[config.mk]
export PLATFORM = ihp-sg13g2
export DESIGN_NAME = pipeline_hazard_ctrl
export DESIGN_NICKNAME = d
export VERILOG_FILES = /design/src/rtl/pipeline_hazard_ctrl_pkg.sv /design/src/rtl/pipeline_hazard_ctrl_forward_sel.sv /design/src/rtl/pipeline_hazard_ctrl.sv
export SDC_FILE = /design/constraint.sdc
export NUM_CORES = 1
export LEC_CHECK = 0
export BUFFER_PORTS_ARGS = -buffer_cell sg13g2_buf_1
export CORE_MARGIN = 20
export CORE_UTILIZATION = 25
export CTS_BUF_LIST = sg13g2_buf_16
export CTS_CLUSTER_DIAMETER = 150
export DETAILED_ROUTE_END_ITERATION = 10
export HOLD_SLACK_MARGIN = 0.03
export PLACE_DENSITY = 0.5
export SYNTH_ARGS = -nofsm -noshare
export SYNTH_HDL_FRONTEND = slang
export SYNTH_HIERARCHICAL = 1
export SYNTH_SLANG_ARGS = --single-unit
[constraint.sdc]
create_clock -name clk -period 1.1 [get_ports clk]
set_input_delay 0.11 -clock clk [delete_from_list [all_inputs] [get_ports clk]]
set_output_delay 0.11 -clock clk [all_outputs]
set_load 0.03 [all_outputs]
[src/rtl/pipeline_hazard_ctrl_pkg.sv]
// Shared core definitions for the hazard controller: result_src encodings,
// forwarding selects, hazard FSM states and the register-match helper.
package pipeline_hazard_ctrl_pkg;

  typedef enum logic [1:0] {
    ALU_RESULT = 2'b00,
    MEM_TO_REG = 2'b01,
    PC_PLUS    = 2'b10,
    LUI_AUIPC  = 2'b11
  } result_src_e;

  typedef enum logic [1:0] {
    FWD_RF  = 2'b00,
    FWD_WB  = 2'b01,
    FWD_MEM = 2'b10
  } fwd_sel_e;

  typedef enum logic [1:0] {
    RUN      = 2'b00,
    REDIRECT = 2'b01,
    MEM_WAIT = 2'b10
  } hz_state_e;

  // x0 is hardwired to zero, so it never matches as a producer
  function automatic logic reg_hit(input logic       we,
                                   input logic [4:0] rd,
                                   input logic [4:0] rs);
    return we && (rd != 5'd0) && (rd == rs);
  endfunction

endpackage

[src/rtl/pipeline_hazard_ctrl_forward_sel.sv]
// Execute-operand forwarding select for one source register; memory stage
// result wins over writeback.
module forward_sel
  import pipeline_hazard_ctrl_pkg::*;
(
  input  logic [4:0] rs,
  input  logic [4:0] mem_rd,
  input  logic       mem_regwrite,
  input  logic [4:0] wb_rd,
  input  logic       wb_regwrite,
  output logic [1:0] sel
);

  always_comb begin
    sel = FWD_RF;
    if (reg_hit(mem_regwrite, mem_rd, rs)) begin
      sel = FWD_MEM;
    end else if (reg_hit(wb_regwrite, wb_rd, rs)) begin
      sel = FWD_WB;
    end
  end

endmodule

[src/rtl/pipeline_hazard_ctrl.sv]
// Hazard/sequencing controller for the 5-stage core (stall, flush, freeze,
// forwarding). Optional perf counters enabled by `define HAZARD_PERF_CNT_EN.
module pipeline_hazard_ctrl
  import pipeline_hazard_ctrl_pkg::*;
#(
  parameter int unsigned FLUSH_CYCLES = 1,
  parameter int unsigned MEM_TIMEOUT  = 255
) (
  input  logic        clk,
  input  logic        rst,
  input  logic [4:0]  id_rs1,
  input  logic [4:0]  id_rs2,
  input  logic [4:0]  ex_rs1,
  input  logic [4:0]  ex_rs2,
  input  logic [4:0]  ex_rd,
  input  logic        ex_regwrite,
  input  logic        ex_is_load,
  input  logic        ex_redirect,
  input  logic [4:0]  mem_rd,
  input  logic        mem_regwrite,
  input  logic [4:0]  wb_rd,
  input  logic        wb_regwrite,
  input  logic        dmem_req,
  input  logic        dmem_ready,
  output logic        stall_fetch,
  output logic        flush_fetch,
  output logic        flush_decode,
  output logic        freeze,
  output logic [1:0]  fwd_a,
  output logic [1:0]  fwd_b,
  output logic        mem_timeout
`ifdef HAZARD_PERF_CNT_EN
  ,
  output logic [31:0] perf_stall_cycles,
  output logic [31:0] perf_flush_events,
  output logic [31:0] perf_wait_cycles
`endif
);

  localparam int unsigned WAIT_MAX = (MEM_TIMEOUT == 0) ? 1 : MEM_TIMEOUT;
  localparam int unsigned WAIT_W   = $clog2(WAIT_MAX + 2);
  localparam int unsigned FLUSH_W  = 3;

  hz_state_e           state_q, state_d;
  logic [FLUSH_W-1:0]  flush_cnt_q, flush_cnt_d;
  logic [WAIT_W-1:0]   wait_cnt_q, wait_cnt_d;
  logic [WAIT_W-1:0]   wait_now;
  logic                load_use;
  logic [1:0]          fwd_a_raw, fwd_b_raw;

  forward_sel u_fwd_a (
    .rs           (ex_rs1),
    .mem_rd       (mem_rd),
    .mem_regwrite (mem_regwrite),
    .wb_rd        (wb_rd),
    .wb_regwrite  (wb_regwrite),
    .sel          (fwd_a_raw)
  );

  forward_sel u_fwd_b (
    .rs           (ex_rs2),
    .mem_rd       (mem_rd),
    .mem_regwrite (mem_regwrite),
    .wb_rd        (wb_rd),
    .wb_regwrite  (wb_regwrite),
    .sel          (fwd_b_raw)
  );

  assign fwd_a = rst ? 2'b00 : fwd_a_raw;
  assign fwd_b = rst ? 2'b00 : fwd_b_raw;

  always_comb begin
    state_d      = state_q;
    flush_cnt_d  = flush_cnt_q;
    wait_cnt_d   = wait_cnt_q;
    stall_fetch  = 1'b0;
    flush_fetch  = 1'b0;
    flush_decode = 1'b0;
    freeze       = 1'b0;
    mem_timeout  = 1'b0;
    wait_now     = wait_cnt_q + WAIT_W'(1);
    load_use     = ex_is_load && reg_hit(ex_regwrite, ex_rd, id_rs1) ||
                   ex_is_load && reg_hit(ex_regwrite, ex_rd, id_rs2);

    unique case (state_q)
      RUN: begin
        // The RUN cycle that sees the miss is already wait cycle 1
        if (dmem_req && !dmem_ready) begin
          freeze      = 1'b1;
          mem_timeout = (MEM_TIMEOUT == 1);
          wait_cnt_d  = WAIT_W'(1);
          state_d     = MEM_WAIT;
        end else if (ex_redirect) begin
          flush_fetch  = 1'b1;
          flush_decode = 1'b1;
          if (FLUSH_CYCLES > 1) begin
            flush_cnt_d = FLUSH_W'(1);
            state_d     = REDIRECT;
          end
        end else if (load_use) begin
          stall_fetch  = 1'b1;
          flush_decode = 1'b1;
        end
      end
      REDIRECT: begin
        flush_fetch = 1'b1;
        if (ex_redirect) begin
          flush_cnt_d = FLUSH_W'(1);
        end else if (flush_cnt_q == FLUSH_W'(FLUSH_CYCLES - 1)) begin
          flush_cnt_d = '0;
          state_d     = RUN;
        end else begin
          flush_cnt_d = flush_cnt_q + FLUSH_W'(1);
        end
      end
      MEM_WAIT: begin
        if (dmem_ready) begin
          wait_cnt_d = '0;
          state_d    = RUN;
        end else begin
          freeze      = 1'b1;
          stall_fetch = 1'b1;
          mem_timeout = (MEM_TIMEOUT != 0) && (wait_now == WAIT_W'(MEM_TIMEOUT));
          if (wait_cnt_q != WAIT_W'(WAIT_MAX)) begin
            wait_cnt_d = wait_now;
          end
        end
      end
      default: state_d = RUN;
    endcase

    if (rst) begin
      stall_fetch  = 1'b0;
      flush_fetch  = 1'b1;
      flush_decode = 1'b1;
      freeze       = 1'b0;
      mem_timeout  = 1'b0;
    end
  end

  always_ff @(posedge clk) begin
    if (rst) begin
      state_q     <= RUN;
      flush_cnt_q <= '0;
      wait_cnt_q  <= '0;
    end else begin
      state_q     <= state_d;
      flush_cnt_q <= flush_cnt_d;
      wait_cnt_q  <= wait_cnt_d;
    end
  end

`ifdef HAZARD_PERF_CNT_EN
  logic [31:0] perf_stall_q, perf_stall_d;
  logic [31:0] perf_flush_q, perf_flush_d;
  logic [31:0] perf_wait_q,  perf_wait_d;
  logic        load_use_cycle, redirect_event;

  // A redirect is counted when accepted in RUN or when it restarts REDIRECT
  always_comb begin
    load_use_cycle = stall_fetch && flush_decode;
    redirect_event = (state_q == RUN) && flush_fetch && flush_decode && !rst ||
                     (state_q == REDIRECT) && ex_redirect;
    perf_stall_d   = perf_stall_q + {31'd0, load_use_cycle};
    perf_flush_d   = perf_flush_q + {31'd0, redirect_event};
    perf_wait_d    = perf_wait_q  + {31'd0, state_q == MEM_WAIT};
  end

  always_ff @(posedge clk) begin
    if (rst) begin
      perf_stall_q <= '0;
      perf_flush_q <= '0;
      perf_wait_q  <= '0;
    end else begin
      perf_stall_q <= perf_stall_d;
      perf_flush_q <= perf_flush_d;
      perf_wait_q  <= perf_wait_d;
    end
  end

  assign perf_stall_cycles = perf_stall_q;
  assign perf_flush_events = perf_flush_q;
  assign perf_wait_cycles  = perf_wait_q;
`endif

endmodule

=== Word-level counts from Yosys, hierarchy flattened ===
Cells that the tools add are included.

* Add/sub/neg operators: 2
* $mul: 0
* Div/mod/pow operators: 0
* Order comparisons: 0
* Equal/unequal tests: 15
* Shift-type cells: 0
* Muxes and demuxes: 37
* Bitwise logic cells: 0
* Reductions and logical operators: 22

{| class="wikitable"
|+ Operators by type and width
! cell !! count
|-
| equality test 5 bit || 6
|-
| two-way mux 9 bit || 3
|-
| two-way mux 1 bit || 19
|-
| case mux 9 bit (2 select lines) || 1
|-
| two-way mux 2 bit || 8
|-
| nonzero test 5 bit || 3
|-
| logical AND 1 bit || 12
|-
| adder 9 x 1 -> 9 bit (second input constant) || 1
|-
| equality test 9 x 8 -> 1 bit (second input constant) || 1
|-
| != test 9 x 8 -> 1 bit (second input constant) || 1
|-
| != test 2 bit (second input constant) || 4
|-
| two-way mux 3 bit || 2
|-
| case mux 1 bit (2 select lines) || 3
|-
| case mux 2 bit (3 select lines) || 1
|-
| AND reduction 4 bit || 1
|-
| adder 3 x 1 -> 3 bit (second input constant) || 1
|-
| zero test 3 bit || 1
|-
| != test 3 bit (second input constant) || 1
|-
| AND reduction 3 bit || 1
|-
| equality test 2 x 1 -> 1 bit (second input constant) || 1
|-
| equality test 2 bit (second input constant) || 1
|-
| zero test 2 bit || 1
|-
| nonzero test 2 bit || 1
|-
| zero test 1 bit || 1
|-
| logical OR 1 bit || 1
|}

* Flip-flop bits (word level): 14
* Bits in latches: 0
* Bits in writable memories: 0
* Bits in read-only memories: 0
* Bits of input ports: 44
* Output and inout port bits: 9
* Logic and storage cells: 79
* Memories: 0

=== Longest topological paths before layout ===
* Depth in word-level cells: 10
* Gate-level depth with buffers: 5
* Mapped depth without buffers: 5

=== Hierarchy ===
Netlist, hierarchy kept.

{| class="wikitable"
|+ By module, submodules not included
! module !! times used !! cells an instance !! area each (um^2) !! seq. area each (um^2)
|-
| pipeline_hazard_ctrl || 1 || 107 || 1480.5 || 489.9
|-
| forward_sel || 2 || 20 || 257.6 || 0.0
|}

=== Worst setup path after synthesis ===
No wires, ideal clock.

* Kind: reg2out
* Start point: register wait_cnt_q[0]
* End point: output port mem_timeout
* Data arrival time: 0.942 ns
* Required time: 0.990 ns
* Setup slack: 0.048 ns
* Stages on the path, launching flop included: 5
* Buffers on the path: 1
* Cell sequence: dfrbpq_1 buf_8 and4_1 xnor2_1 nor4_1

* Longest elaborated chain between the ends: 5

{| class="wikitable"
|+ RTL lines
! element !! RTL line !! source
|-
| start, declared || pipeline_hazard_ctrl.sv:46 || <nowiki>logic [WAIT_W-1:0] wait_cnt_q, wait_cnt_d;</nowiki>
|-
| start signal, assigned || pipeline_hazard_ctrl.sv:149 || <nowiki>wait_cnt_q <= wait_cnt_d;</nowiki>
|-
| adder 9 x 1 -> 9 bit || pipeline_hazard_ctrl.sv:81 || <nowiki>wait_now = wait_cnt_q + WAIT_W'(1);</nowiki>
|-
| equality test 9 x 8 -> 1 bit || pipeline_hazard_ctrl.sv:123 || <nowiki>mem_timeout = (MEM_TIMEOUT != 0) && (wait_now == WAIT_W'(MEM_TIMEOUT));</nowiki>
|-
| two-way mux 1 bit || pipeline_hazard_ctrl.sv:117 || <nowiki>if (dmem_ready) begin</nowiki>
|-
| two-way mux 1 bit || - ||
|-
| two-way mux 1 bit || pipeline_hazard_ctrl.sv:132 || <nowiki>if (rst) begin</nowiki>
|-
| end, declared || pipeline_hazard_ctrl.sv:31 || <nowiki>output logic mem_timeout</nowiki>
|}

No other way between the ends.

=== Worst setup path in the final report ===
* Start point: register wait_cnt_q[2]
* End point: output port mem_timeout

Same word-level chain as after synthesis.

==> impl_metrics.toml <==
[critical_path]
critPathLaunchType = "flop"
crit_chain = "and4_2, xnor2_1, nor4_1, buf_2"
end_kind = "output pin"
required_ns = 0.99
critPathKind = "reg2out"
r2r_slack_ns = 0.15
cp_slowest_cell = "dfrbpq_1"
regToRegStartpoint = "state_q[1]"
rr_worst_depth = 6
slowest_delay_ns = 0.24
r2r_end = "wait_cnt_q[3]"
cp_data_arrival_time_ns = 0.93
worstPathMaxFanout = 7

[global_routing]
grt-ovfl-total = 0
grt_pass1_vias = 1310
grt_pass1_wl_mm = 8.229
grt_max_degree = 9
antenna_found_initial = 0
grtUsageTotal = 0.04371

[detailed_routing]
dr_wl_metal4_um = 87
wl_metal3_mm = 2.431
wl_per_cell_um = 23.01
dr.pass1.iters = 4
totalWireLength_mm = 5.201
vias_per_cell = 5.531
vias = 1250
metal2Wirelength_mm = 2.670
drc = 0
drtIter0Drc = 53
antenna_left = 0

[timing]
rsz0062_at_grt = "false"
clock_skew_ns = 0.0005824
hold_viol_final = 0
holdWs_ns = 0.2004
slew_violations = 0
fanout_violations = 0
layout_worst_path_cycle_share = 0.9428
final-setup-viol-count = 0
tightestPinTransition_ns = 0.1791
max_freq_mhz = 964.3
period_needed_ns = 1.037
relSlewSlack = 0.9286

[yosys]
postSynthAreaPerCell_sq_um = 13.58
synth_warnings = 5
ys_seq_area_frac = 0.2455
synth_area_sq_um = 1996
synth_cells = 147
synth-main-ff-cell = "dfrbpq_1"
synth.ff_latch_count = 10
ys_types = 31

[die]
fp.dieH_um = 129.4
core_area_sq_um = 7385
nWellTaps = 0
ioPinCount = 53
rows = 22
initial_core_util = 0.2703
die_x_um = 129.4
die_area_sq_um = 16730

[clock_tree]
cts_tree = "done"
cts_sinks = 10
h-tree-depth = 1
clk_pin_slew_ns = 0.02
insertion_delay_ns = 0.12
cts-buffers-inserted = 3
cts_root_buf = "buf_16"
cts_hold_buf = 0
clockBufferDepth = 2

[place]
io_buffers = 52
placed_cells = 219
hpwl_mm = 4.437
gp_congestion = 0.5812

[power]
clockPowerShare = 0.419
power.internal_w = 0.0009899
pwr-share-comb = 0.169
power.switching_w = 0.0002348
peakVddDrop_mv = 15.45
seq_power_share = 0.412
total_leakage_power_nw = 299.7
p_per_area_nw_per_um2 = 448.6
p_sw_frac = 0.1917

[hold_path]
hold_class = "in2reg"
hold_depth = 2
min_to = "state_q[1]"
hp-start = "dmem_ready"

[finish]
drive_gt1_frac = 0.1195
fillers = 498
syn_to_final_growth_pct = 36.82
antenna_cells = 0
ff_latch_area_sq_um = 493.5
final_cells = 226
finalNetCount = 272
multi_input_area_sq_um = 1432

[job]
drv_cap = 0

[status]
outcome = "finished clean"
-- what timing repair did --
item / in CTS / in global routing
endpoints found under the setup margin: 1 / 5
pin swaps: 0 / 5
gates resized for setup: 1 / 11
setup buffers: 0 / 4
-- cell usage in the layout, fill, tap and decap left out, drive strengths merged --
cell	Yosys	routed
and2	1	1
buf	5	75
and4	3	3
a22oi	1	1
nand2	5	5
nand3	7	7
and3	2	2
nand2b	4	4
nand3b	1	1
nor3	23	23
o21ai	11	11
or3	1	1
a221oi	1	1
nor2b	6	6
or2	2	2
xnor2	5	5
tiehi	1	10
nor4	7	7
inv	4	4
or4	1	1
a21oi	13	13
a21o	1	1
xor2	22	22
nand4	4	4
dfrbpq	10	10
mux2	1	1
nor2	5	5
-- Yosys cell counts, types with 2 or more instances --
master	number	area (sq um)
nor4_2	3	65.32
and3_1	2	25.40
nor4_1	4	43.55
nand4_1	4	43.55
nor2b_1	6	54.43
nand3_1	7	63.50
xor2_1	22	319.3
or2_1	2	18.14
a21oi_1	13	117.9
xnor2_1	5	72.58
and4_1	3	43.55
nand2b_1	3	27.22
dfrbpq_1	10	489.9
inv_1	4	21.77
nand2_1	5	36.29
nor2_1	5	36.29
buf_1	4	29.03
o21ai_1	11	99.79
nor3_1	19	172.4
nor3_2	4	65.32
-- area by class of cell --
type / instances / share of cell area
Clock buffer: 3 / 0.04983
Inverter: 4 / 0.007973
Multi-Input combinational cell: 127 / 0.5243
Sequential cell: 10 / 0.1807
Tie cell: 10 / 0.02658
Timing Repair Buffer: 72 / 0.2106
-- sequential cells by signal (all words and copies together) (netlist names) --
| name | flops |
|---|---|
| state_q | 1 |
| wait_cnt_q | 9 |
-- critical path: cells and delay by family (launching register included) --
family                    cells  cell delay [ns]
buffers and inverters         1             0.15
xor gates and xnor gates      1             0.07
and+or+nand+nor               2             0.35
DFF                           1             0.24
-- power by group through the flow --
stage | combinational (W) | clock (W) | sequential, W
5_1_grt | 0.000227 | 0.000542 | 0.000506
4_1_cts | 0.000200 | 0.000524 | 0.000504
6_report | 0.000207 | 0.000513 | 0.000505
3_3_place_gp | 0.000200 | 0 | 0.000507
2_1_floorplan | 0.000114 | 0 | 0.000505
3_5_place_dp | 0.000199 | 0 | 0.000507
-- stage by stage --
step | TNS, ns | total power (W) | area (sq um) | utilization | setup slack, ns
2_1_floorplan | 0 | 0.0006192 | 2061 | - | 0.04834
3_3_place_gp | -0.02092 | 0.0007077 | 2529 | 0.3425 | -0.01562
3_5_place_dp | 0 | 0.0007062 | 2529 | 0.3425 | 0.001516
4_1_cts | 0 | 0.001227 | 2667 | 0.3612 | 0.004266
5_1_grt | 0 | 0.001275 | 2731 | 0.3698 | 0.001980
6_report | 0 | 0.001225 | 2731 | 0.3698 | 0.06294
-- kinds of logic (layout without fill, tap and decap cells) --
family	Yosys count	in the layout	synth area share
xor gates and xnor gates	27	27	0.1964
AOI/OAI and AO/OA	27	27	0.1282
muxes	1	1	0.009091
and+or+nand+nor	72	72	0.3800
DFF	10	10	0.2455
other	1	10	0.003636
buffers and inverters	9	79	0.03727
-- how the worst max path moves through the flow --
stage / startpoint / to / slack [ns] / cells after the start
3_3_place_gp: mem_rd[0] / fwd_a[0] / -0.02 / 7
6_report: wait_cnt_q[2] / mem_timeout / 0.06 / 4
3_5_place_dp: mem_rd[0] / fwd_b[0] / 0.002 / 7
5_1_grt: wait_cnt_q[2] / mem_timeout / 0.002 / 4
2_1_floorplan: wait_cnt_q[0] / mem_timeout / 0.05 / 4
4_1_cts: state_q[1] / stall_fetch / 0.004 / 4
-- metal layers --
layer	track usage	vias to the layer above	part of all wire
Metal5	0	-	0.0025
Metal4	0.0005705	2	0.017
Metal3	0.07271	24	0.47
Metal2	0.1052	538	0.51
Metal1	-	686	-
(Power assumes the default switching activity.)
